===== src/rtl/hba_arb_pkg.sv =====
`default_nettype none
// +----------------------------------------------------------------------------+
// | Module      : hba_arb_pkg                                                  |
// | Description : Shared constants and FSM encoding for the HBA arbiter.       |
// | Revision    : 1.0                                                          |
// +----------------------------------------------------------------------------+
package hba_arb_pkg;

    localparam int NUM_MASTERS = 4;
    localparam int OWNER_W     = 2;

    typedef enum logic [1:0] {
        ST_IDLE  = 2'd0,
        ST_GRANT = 2'd1,
        ST_OWNED = 2'd2,
        ST_GAP   = 2'd3
    } arb_state_t;

    // Reset value of the round-robin pointer, so master 0 is searched first.
    localparam logic [OWNER_W-1:0] LAST_WINNER_RST = 2'd3;

endpackage
`default_nettype wire


===== src/rtl/hba_rr_pick.sv =====
`default_nettype none
// +----------------------------------------------------------------------------+
// | Module      : hba_rr_pick                                                  |
// | Description : Combinational round-robin pick starting after last_winner.   |
// | Revision    : 1.0                                                          |
// +----------------------------------------------------------------------------+
module hba_rr_pick
    import hba_arb_pkg::*;
(
    input  logic [NUM_MASTERS-1:0] request,
    input  logic [OWNER_W-1:0]     last_winner,
    output logic [NUM_MASTERS-1:0] grant,
    output logic [OWNER_W-1:0]     index
);

    logic               found;
    logic [OWNER_W-1:0] cand;

    // Candidate offset NUM_MASTERS wraps back onto last_winner itself.
    always_comb begin
        grant = '0;
        index = last_winner;
        found = 1'b0;
        cand  = '0;
        for (int i = 1; i <= NUM_MASTERS; i++) begin
            cand = last_winner + OWNER_W'(i);
            if (!found && request[cand]) begin
                found       = 1'b1;
                grant[cand] = 1'b1;
                index       = cand;
            end
        end
    end

endmodule
`default_nettype wire


===== src/rtl/hba_rr_arbiter.sv =====
`default_nettype none
// +----------------------------------------------------------------------------+
// | Module      : hba_rr_arbiter                                               |
// | Description : 4-master round-robin bus arbiter with grant timeout;         |
// |               optional OWNED watchdog when HBA_ARB_WDOG_EN is defined.     |
// | Revision    : 1.0                                                          |
// +----------------------------------------------------------------------------+
module hba_rr_arbiter
    import hba_arb_pkg::*;
#(
    parameter int GRANT_TMO   = 15,
    parameter int WDOG_CYCLES = 1023
) (
    input  logic                   hba_clk,
    input  logic                   hba_reset_n,
    input  logic                   hba_select,
    input  logic [NUM_MASTERS-1:0] hba_mrequest,
    output logic [NUM_MASTERS-1:0] hba_mgrant,
    output logic [OWNER_W-1:0]     hba_owner,
    output logic                   hba_busy,
    output logic                   hba_grant_tmo,
    output logic                   hba_bus_abort
);

`ifdef HBA_ARB_WDOG_EN
    localparam int CNT_W = 16;
    localparam logic [CNT_W-1:0] WDOG_LIMIT = CNT_W'(WDOG_CYCLES - 1);
`else
    localparam int CNT_W = 8;
    // Watchdog depth has no effect in this build; the empty block only keeps it referenced.
    if (WDOG_CYCLES < 1) begin : g_wdog_unused
    end
`endif
    localparam logic [CNT_W-1:0] GRANT_LIMIT = CNT_W'(GRANT_TMO - 1);

    arb_state_t             state, next_state;
    logic [CNT_W-1:0]       cnt, next_cnt, cnt_inc;
    logic [OWNER_W-1:0]     last_winner, next_last;
    logic [OWNER_W-1:0]     next_owner;
    logic [NUM_MASTERS-1:0] next_grant;
    logic                   next_tmo;
    logic [NUM_MASTERS-1:0] pick_grant;
    logic [OWNER_W-1:0]     pick_idx;
`ifdef HBA_ARB_WDOG_EN
    logic                   next_abort;
`endif

    hba_rr_pick u_pick (
        .request     (hba_mrequest),
        .last_winner (last_winner),
        .grant       (pick_grant),
        .index       (pick_idx)
    );

    assign cnt_inc  = (cnt == {CNT_W{1'b1}}) ? cnt : cnt + CNT_W'(1);
    assign hba_busy = (state != ST_IDLE);

    always_ff @(posedge hba_clk or negedge hba_reset_n) begin
        if (!hba_reset_n) begin
            state         <= ST_IDLE;
            cnt           <= '0;
            last_winner   <= LAST_WINNER_RST;
            hba_owner     <= '0;
            hba_mgrant    <= '0;
            hba_grant_tmo <= 1'b0;
`ifdef HBA_ARB_WDOG_EN
            hba_bus_abort <= 1'b0;
`endif
        end else begin
            state         <= next_state;
            cnt           <= next_cnt;
            last_winner   <= next_last;
            hba_owner     <= next_owner;
            hba_mgrant    <= next_grant;
            hba_grant_tmo <= next_tmo;
`ifdef HBA_ARB_WDOG_EN
            hba_bus_abort <= next_abort;
`endif
        end
    end

`ifndef HBA_ARB_WDOG_EN
    assign hba_bus_abort = 1'b0;
`endif

    always_comb begin
        next_state = state;
        next_cnt   = cnt_inc;
        next_last  = last_winner;
        next_owner = hba_owner;
        next_grant = '0;
        next_tmo   = 1'b0;
`ifdef HBA_ARB_WDOG_EN
        next_abort = 1'b0;
`endif
        case (state)
            ST_IDLE: begin
                next_cnt = '0;
                if (!hba_select && (|hba_mrequest)) begin
                    next_grant = pick_grant;
                    next_owner = pick_idx;
                    next_last  = pick_idx;
                    next_state = ST_GRANT;
                end
            end
            ST_GRANT: begin
                if (hba_select) begin
                    next_cnt   = '0;
                    next_state = ST_OWNED;
                end else if (!hba_mrequest[hba_owner] || (cnt == GRANT_LIMIT)) begin
                    // A withdrawn request is handled like an expired grant.
                    next_cnt   = '0;
                    next_tmo   = 1'b1;
                    next_state = ST_IDLE;
                end else begin
                    next_grant = hba_mgrant;
                end
            end
            ST_OWNED: begin
`ifdef HBA_ARB_WDOG_EN
                if (cnt == WDOG_LIMIT) begin
                    next_cnt   = '0;
                    next_abort = 1'b1;
                    next_state = ST_GAP;
                end else if (!hba_select) begin
                    next_cnt   = '0;
                    next_state = ST_GAP;
                end
`else
                next_cnt = '0;
                if (!hba_select) begin
                    next_state = ST_GAP;
                end
`endif
            end
            ST_GAP: begin
                next_cnt   = '0;
                next_state = ST_IDLE;
            end
            default: begin
                next_cnt   = '0;
                next_state = ST_IDLE;
            end
        endcase
    end

endmodule
`default_nettype wire


===== config.mk =====
export PLATFORM = asap7
export DESIGN_NAME = hba_rr_arbiter
export DESIGN_NICKNAME = d
export VERILOG_FILES = /design/src/rtl/hba_arb_pkg.sv /design/src/rtl/hba_rr_pick.sv /design/src/rtl/hba_rr_arbiter.sv
export SDC_FILE = /design/constraint.sdc
export NUM_CORES = 1
export LEC_CHECK = 0
export BUFFER_PORTS_ARGS = -buffer_cell BUFx2_ASAP7_75t_R
export CELL_PAD_IN_SITES_DETAIL_PLACEMENT = 0
export CELL_PAD_IN_SITES_GLOBAL_PLACEMENT = 1
export CORE_ASPECT_RATIO = 0.8
export CORE_MARGIN = 1
export CORE_UTILIZATION = 45
export CORNER = WC
export CTS_CLUSTER_SIZE = 10
export DETAILED_ROUTE_END_ITERATION = 8
export HOLD_SLACK_MARGIN = 5.0
export PLACE_DENSITY_LB_ADDON = 0.12
export SETUP_SLACK_MARGIN = 30.0
export SLEW_MARGIN = 20
export SYNTH_ARGS = -nofsm -noshare
export SYNTH_HDL_FRONTEND = slang
export SYNTH_SLANG_ARGS = --single-unit

===== constraint.sdc =====
# times in ps, capacitances in fF
create_clock -name hba_clk -period 485 [get_ports hba_clk]
set_input_delay 0 -clock hba_clk [delete_from_list [all_inputs] [get_ports hba_clk]]
set_output_delay 0 -clock hba_clk [all_outputs]
set_load 5 [all_outputs]

Word level (Yosys, flattened, before mapping)
Index checks and enable logic that the tools add are counted.

Add/subtract/negate cells: 4. Multipliers: 0. Div/mod/pow operators: 0. Order comparisons: 9. Equality and inequality tests: 9. Shifts and indexed selects: 0. Muxes and demuxes: 45. Bitwise logic cells: 3. Reductions and logical operators: 20.

Operators with widths (number): 4-bit two-way mux (7); 8-bit two-way mux (3); 2-bit two-way mux (8); 8-bit case mux with 2 select lines (1); 2-bit by 3-bit < comparator with 1-bit output, second input constant (5); 1-bit two-way mux (15); 4-bit OR (3); 1-bit binary-select mux with 2-bit select (5); 8-bit by 1-bit adder with 8-bit output, second input constant (1); 1-bit demux with 2-bit select (4); 8-bit by 4-bit == test with 1-bit output, second input constant (1); 8-bit == test, second input constant (1); 2-bit by 1-bit >= comparator with 1-bit output, second input constant (4); 1-bit logical AND (8); 2-bit case mux with 4 select lines (1); 4-bit case mux with 2 select lines (1); 1-bit logical NOT (5); 2-bit adder, second input constant (2); 2-bit == test, second input constant (2); 2-bit != test, second input constant (2); 4-bit != test, second input constant (1); 4-bit OR reduction (1); 3-bit != test, second input constant (1); 3-bit AND reduction (1); 7 further kinds (7).

Flip-flop bits (word level): 19. Bits in latches: 0. Bits in writable memories: 0. Bits in read-only memories: 0. Input bits: 7. Output and inout port bits: 9. Logic and storage cells: 96. Memories: 0.

Depth between registers and ports, before layout
Gate-level depths: netlist (run 1).

Depth in word-level cells: 15. Mapped depth: 8. Mapped depth without buffers: 5.

Modules after synthesis
A second synthesis (run 1) with hierarchy kept.

Cells, all modules: 131. Area, all modules: 18.429 um^2.

By module, submodules not included: hba_rr_arbiter (instances 1, cells each 99, area each 15.076 um^2, sequential area each 7.203 um^2); hba_rr_pick (instances 1, cells each 32, area each 3.353 um^2, sequential area each 0.000 um^2).

Worst setup path after synthesis (run 1)
Ideal clock, no wire load.

Path kind: register to register. Start: register cnt[2]. End: register cnt[3]. Library setup time: 10.6 ps. Arrival: 432.8 ps. Required time: 474.4 ps. Setup slack: 41.7 ps. Stages on the path, launching flop included: 7. Buffers on the path: 1. Clock period less this slack: 443.3 ps. Cells stage by stage: DFFASRHQNx1 -> OR3x1 -> OR5x1 -> OAI21x1 -> OAI21x1 -> OA211x2 -> BUFx6f.

Word-level cells in the longest chain between the ends: 5.

Ends and longest elaborated chain: start: declaration (RTL line hba_rr_arbiter.sv:37) `logic [CNT_W-1:0] cnt, next_cnt, cnt_inc;`; start signal: assignment (RTL line hba_rr_arbiter.sv:71) `cnt <= next_cnt;`; 8-bit by 1-bit adder with 8-bit output / 8-bit by 4-bit == test with 1-bit output (equally long branches) (RTL line hba_rr_arbiter.sv:55, hba_rr_arbiter.sv:110); 8-bit two-way mux / 1-bit logical OR (equally long branches) (RTL line hba_rr_arbiter.sv:55, hba_rr_arbiter.sv:110); 8-bit two-way mux (RTL line hba_rr_arbiter.sv:110) `end else if (!hba_mrequest[hba_owner] || (cnt == GRANT_LIMIT)) begin`; 8-bit two-way mux (RTL line hba_rr_arbiter.sv:107) `if (hba_select) begin`; 8-bit case mux with 2 select lines (RTL line hba_rr_arbiter.sv:96) `case (state)`.

Parallel ways exist; a longest one is shown, timed or not. The select of a mux whose other input is x is not followed. A chain may end at the register's enable or synchronous reset.

Worst setup path after layout (run 1)
Start: register cnt[3]. End: register cnt[5].

Same word-level chain as after synthesis.

==> results of run 1 <==
[repair_timing]
item                       CTS  global route
hold endpoints to repair    25             1
hold buffers                 8             1
setup buffers                0             1
setup endpoints to repair    0             2
[worst paths after layout]
check / depth (start not counted) / slack [ps] / to
hold / removal: 4 / 9 / cnt[5]
setup / recovery: 6 / 41 / cnt[5]
hold reg to reg: 2 / 98 / hba_mgrant[2]
setup reg to reg: 6 / 41 / cnt[5]
min in group hba_clk: 3 / 11 / hba_mgrant[1]
max in group asynchronous: 4 / 402 / last_winner[1]
[area by class of cell]
| type | count | share of cell area, % |
|---|---|---|
| clock buffers | 4 | 1.858 |
| inverters | 20 | 3.844 |
| multi-input cells | 95 | 44.46 |
| repair buffers | 27 | 8.969 |
| well taps | 42 | 5.381 |
| tie cells | 20 | 3.844 |
| flip-flops and latches | 19 | 31.65 |
[kinds of logic after synthesis]
kind of cell	count (synthesis)	synth area share, %
and+or+nand+nor	50	23.32
buffers and inverters	38	11.88
AOI/OAI and AO/OA	42	25.46
DFF	19	36.46
other	2	0.4428
xor gates and xnor gates	3	2.435
[power groups by stage]
stage / sequential [W] / clock (W) / combinational [W]
2_1_floorplan: 0.0000446 / 0 / 0.0000749
3_3_place_gp: 0.0000467 / 0 / 0.0000822
3_5_place_dp: 0.0000469 / 0 / 0.0000825
4_1_cts: 0.0000461 / 0.0000236 / 0.0000836
5_1_grt: 0.0000469 / 0.0000247 / 0.0000873
6_report: 0.0000460 / 0.0000230 / 0.0000835
[flip-flops by register name (all words and copies together), names as in the netlist]
name / count
hba_grant_tmo: 1
hba_owner: 2
hba_mgrant: 4
cnt: 8
last_winner: 2
state: 2
[synth_stat cells (2+ instances only)]
master and instances:
AND2x2 3, NOR2x1 7, BUFx6f 2, AND4x1 5
INVx1 20, XNOR2x2 2, OAI21x1 5, BUFx2 15
OR5x1 2, AO21x1 11, AO32x1 4, OR2x2 5
AOI21x1 3, OR4x1 3, AND3x1 6, OA211x2 7
OR3x1 9, OA21x2 5, DFFASRHQNx1 19, NAND2x1 8
[layer usage]
layer  wire (um)  share of wire (%)  GRT usage (%)  vias up
M1             -                  -              -      569
M7             0                  0              0        -
M4            30                8.6          2.650        5
M6             0                  0              0        0
M3           164                 47          10.97       80
M2           149                 43          15.29      807
M5             3               0.86         0.7898        0
[critical path, cell delays in order (launching register included)]
cell         delay (ps)
DFFASRHQNx1         115
OR3x1                72
OR5x1               101
OAI21x1              32
BUFx6f               37
OR3x1                26
AND3x1               35
[through the flow]
stage / utilization (%) / cells / area (um2) / worst slack (ps)
after floorplan: - / 172 / 20.54 / 41.67
after global placement: 51.72 / 213 / 21.53 / 43.91
after detailed placement: 51.72 / 213 / 21.53 / 35.07
after CTS: 54.13 / 225 / 22.54 / 32.95
after global routing: 54.66 / 227 / 22.76 / 29.15
final: 54.66 / 227 / 22.76 / 41.47
==> out/metrics.yaml, run 1 <==
clock_tree:
  clkLatencyLatePin_ps: 68
  cts.sinks: 19
  path_clk_slew_ps: 53
  cts_tree: "built"
  clk_path_buf_depth: 2
  htreeDepth: 1
  numCtsBuffers: 3
  root_buffer: "BUFx2"
  post_cts_resized: 0
flow_run:
  max_cap_viol_count: 0
layout:
  multiInputGateArea_um2: 10.12
  drive_gt1_share_pct: 31.89
  seqCellArea_um2: 7.203
  antenna_cells: 0
  final_cell_mix: "29 x BUFx2, 20 x INVx1, 19 x DFFASRHQNx1, 19 x TIEHIx1, 11 x AO21x1"
  syn2layout_area_growth_pct: 15.20
  fillers: 243
  layout_commonest_cell: "BUFx2"
  nets: 193
power:
  pwr-share-seq_pct: 30.1
  p_int_w: 0.00008717
  total_power_w: 0.0001525
  clockPowerShare_pct: 15.1
  p_comb_share_pct: 54.8
  p_leak_nw: 211.5
  vdd_drop_max_uv: 2369
  p_switching_w: 0.00006513
  p_sw_share_pct: 42.70
  power.density_mw_per_mm2: 6701
synthesis:
  synthDominantCellAreaShare_pct: 36.46
  ys_seq_area_share_pct: 36.46
  synthTopCellsByArea: "DFFASRHQNx1 36%, BUFx2 5.5%, AO21x1 4.9%, INVx1 4.4%, OA211x2 4.1%"
  ys_seq_elements: 19
  synth_cells: 154
  synth.avg_cell_area_um2: 0.1283
  synth_top_area_cell: "DFFASRHQNx1"
  async_flop_share_pct: 100.0
  yosys_warnings: 1
  synth.cell_area_um2: 19.76
  synth_cell_types: 33
  ys.flop_type: "DFFASRHQNx1"
worst_setup_path:
  critPathArrivalTime_ps: 487
  r2r-start: "cnt[3]"
  crit_path_end_kind: "flip-flop"
  critical_path_required_ps: 528
  worst_setup_path_start_kind: "flip-flop"
  path_class: "reg -> reg"
  path_max_fanout: 8
  crit_path_start: "cnt[3]"
die:
  die_w_um: 9.407
  start_util_pct: 47.44
  rows: 21
  io_pins: 16
  core-area_um2: 41.64
  dieArea_um2: 74.56
  chipHeight_um: 7.926
timing:
  fmax_mhz: 2255
  min_period_over_period_pct: 91.45
  rsz0062_at_grt: "false"
  hold_violations: 0
  setup_violations: 0
  fin_skew_ps: 6.526
  tightest_slew_ps: 132.6
  slew_violations: 0
  setup_tns_ps: 0
  fin_crit_ps: 443.5
  slew_headroom_pct: 58.56
  worst_hold_slack_ps: 9.062
global_route:
  grt_pass1_vias: 1298
  grt_max_degree: 20
  grt_pass1_wl_um: 587
  grt_use_total_pct: 6.094
  grt_overflow: 0
run_status:
  outcome: "finished, final reports clean"
detailed_routing:
  first_pass_iters: 2
  detail_route.wl_per_cell_um: 1.533
  wirelength_um: 348
  drc_errors: 0
  drt_iter0_drc: 76
  antenna_left: 0
  vias: 1461
  viasPerCell: 6.436
placement:
  gp_congestion: 0.5268
  dp_hpwl_um: 260.5
  port_buffers: 14
worst_hold_path:
  hold_class: "in -> async"
Power figures use the tool's default switching activity.
==> run 2, diff against run 1 <==
- ABC_CLOCK_PERIOD_IN_PS: default -> 485
- BUFFER_PORTS_ARGS: -buffer_cell BUFx2_ASAP7_75t_R -> default
- DONT_BUFFER_PORTS: default -> 1
==> out/metrics.yaml, run 2 (same netlist as run 1, synthesis figures left out) <==
worst_setup_path:
  slowest_stage: "DFFASRHQNx1"
  path_class: "reg -> reg"
  r2r-start: "cnt[4]"
  path_max_fanout: 6  # -2
  path_cells: "OR3x1, OR5x1, OAI21x1, BUFx3, OAI21x1, OA211x2"
  cp_common_cell: "OAI21x1"
  slowest_delay_ps: 115  # about the same
  worst_setup_path_start_kind: "flip-flop"
  endpoint: "cnt[3]"
  critPathArrivalTime_ps: 521  # +35 ps
  critical_path_required_ps: 553  # +25 ps
  crit_path_end_kind: "flip-flop"
  crit_path_start: "cnt[4]"
  rrSetupSlack_ps: 32  # -9 ps
  critical_path.reg2reg.endpoint: "cnt[3]"
  reg2regPathDepth: 6  # unchanged
layout:
  layout_commonest_cell: "BUFx2"
  antenna_cells: 0  # unchanged
  drive_gt1_share_pct: 32.62  # +0.73 points
  final_cell_mix: "29 x BUFx2, 20 x INVx1, 19 x DFFASRHQNx1, 19 x TIEHIx1, 11 x AO21x1"
  nets: 195  # +1.0%
  largestRegisters: "cnt x8, hba_mgrant x4"
  fillers: 256  # +5.3%
  top_register: "cnt"
  fin_cells: 229  # +0.88%
  largest_reg_flops: 8  # unchanged
  syn2layout_area_growth_pct: 15.79
detailed_routing:
  first_pass_iters: 3  # +1
  drt_iter0_drc: 29  # -62%
  wirelength_um: 369  # +6.0%
  antenna_left: 0  # unchanged
  detail_route.wl_per_cell_um: 1.611  # +5.1%
  drc_errors: 0  # unchanged
  vias: 1458  # -0.21%
  viasPerCell: 6.367  # -1.1%
power:
  p_int_w: 0.00008766  # +0.56%
  p_sw_share_pct: 42.46  # -0.24 points
  power.density_mw_per_mm2: 6676  # -0.37%
  vdd_drop_max_uv: 1904  # -20%
  total_power_w: 0.0001527  # +0.14%
  clockPowerShare_pct: 15.0  # about the same
  p_leak_nw: 215.0  # +1.6%
  p_switching_w: 0.00006485  # -0.43%
  p_comb_share_pct: 53.7  # -1.1 points
  pwr-share-seq_pct: 31.4  # +1.3 points
timing:
  slew_violations: 0  # unchanged
  fin_skew_ps: 7.274  # +0.7478 ps
  hold_violations: 0  # unchanged
  setup_violations: 0  # unchanged
  tightest_slew_ps: 128.2  # -4.406 ps
  fin_crit_ps: 452.6  # +9.117 ps
  setup_tns_ps: 0  # unchanged
  slew_headroom_pct: 59.94  # +1.4 points
  fmax_mhz: 2209  # -2.0%
  min_period_over_period_pct: 93.33  # +1.9 points
  rsz0062_at_grt: "true"
placement:
  port_buffers: 0  # -14
  dp_hpwl_um: 268.3  # +3.0%
  gp_congestion: 0.5394  # +2.4%
  placed_cells: 200  # -6.1%
clock_tree:
  cts_tree: "built"
  cts.sinks: 19  # unchanged
  clk_path_buf_depth: 2  # unchanged
  clkLatencyLatePin_ps: 69  # about the same
  numCtsBuffers: 3  # unchanged
  root_buffer: "BUFx2"
  path_clk_slew_ps: 52  # about the same
  htreeDepth: 1  # unchanged
  post_cts_resized: 0  # unchanged
die:
  rows: 21  # unchanged
  io_pins: 16  # unchanged
  core-area_um2: 41.64  # unchanged
  start_util_pct: 47.44  # unchanged
  chipHeight_um: 7.926  # unchanged
  dieArea_um2: 74.56  # unchanged
  die_w_um: 9.407  # unchanged
global_route:
  grt_pass1_wl_um: 636  # +8.3%
  grt_use_total_pct: 6.581  # +0.49 points
  grt_max_degree: 20  # unchanged
  grt_overflow: 0  # unchanged
  grt_pass1_vias: 1391  # +7.2%
flow_run:
  max_cap_viol_count: 0  # unchanged
run_status:
  outcome: "finished, final reports clean"
worst_hold_path:
  hold_class: "in -> async"
## run 2: cell type report
type	instances	area (um2)	share of cell area [%]
Multi-Input combinational cell	95	10.12	44.23
Sequential cell	19	7.203	31.49
Timing Repair Buffer	29	2.158	9.433
Tap cell	42	1.225	5.354
Inverter	20	0.8748	3.824
Tie cell	20	0.8748	3.824
Clock buffer	4	0.4228	1.848
## run 2: power by group through the flow
stage | Sequential [W] | Clock [W] | Combinational (W)
3_5_place_dp | 0.0000490 | 0 | 0.0000752
2_1_floorplan | 0.0000446 | 0 | 0.0000749
6_report | 0.0000479 | 0.0000229 | 0.0000820
4_1_cts | 0.0000481 | 0.0000232 | 0.0000799
3_3_place_gp | 0.0000487 | 0 | 0.0000748
5_1_grt | 0.0000488 | 0.0000245 | 0.0000859
## run 2: critical path, delay by kind of cell, from the launching register on
kind | cells | cell delay (ps)
flops | 1 | 115
compound gates | 3 | 122
buf+inv | 1 | 45
simple gates | 2 | 170
## run 2: repair_timing
item / 4_1_cts / 5_1_grt
endpoints found under the setup margin: 0 / 3
setup buffers: 0 / 4
hold buffers: 21 / 0
endpoints found under the hold margin: 30 / 0
## run 2: how the worst min path moves through the flow
stage / startpoint / to / slack [ps] / cells after the start
floorplan: hba_reset_n / last_winner[0] / -43 / 0
finish: hba_reset_n / cnt[5] / 10 / 4
CTS: hba_mrequest[0] / last_winner[1] / 7 / 4
global placement: hba_reset_n / last_winner[0] / -40 / 0
detailed placement: hba_reset_n / last_winner[0] / -41 / 0
global route: hba_mrequest[0] / last_winner[1] / 6 / 4
## run 2: stage by stage
| stage | utilization (%) | hold WS (ps) | cell area [um2] | setup WS [ps] |
|---|---|---|---|---|
| floorplan | - | -42.84 | 20.54 | 41.67 |
| global placement | 49.47 | -40.30 | 20.60 | 44.99 |
| detailed placement | 49.47 | -40.53 | 20.60 | 36.55 |
| CTS | 54.17 | 7.409 | 22.56 | 33.60 |
| global route | 54.94 | 6.200 | 22.88 | 23.75 |
| finish | 54.94 | 9.643 | 22.88 | 32.36 |
## run 2: layer usage
metal,wire [um],global-route usage (%),share of wire (%)
M2,151,15.50,41
M3,171,12.67,46
M4,41,3.037,11
M5,4,0.7898,1.1
M6,0,0,0
M7,0,0,0
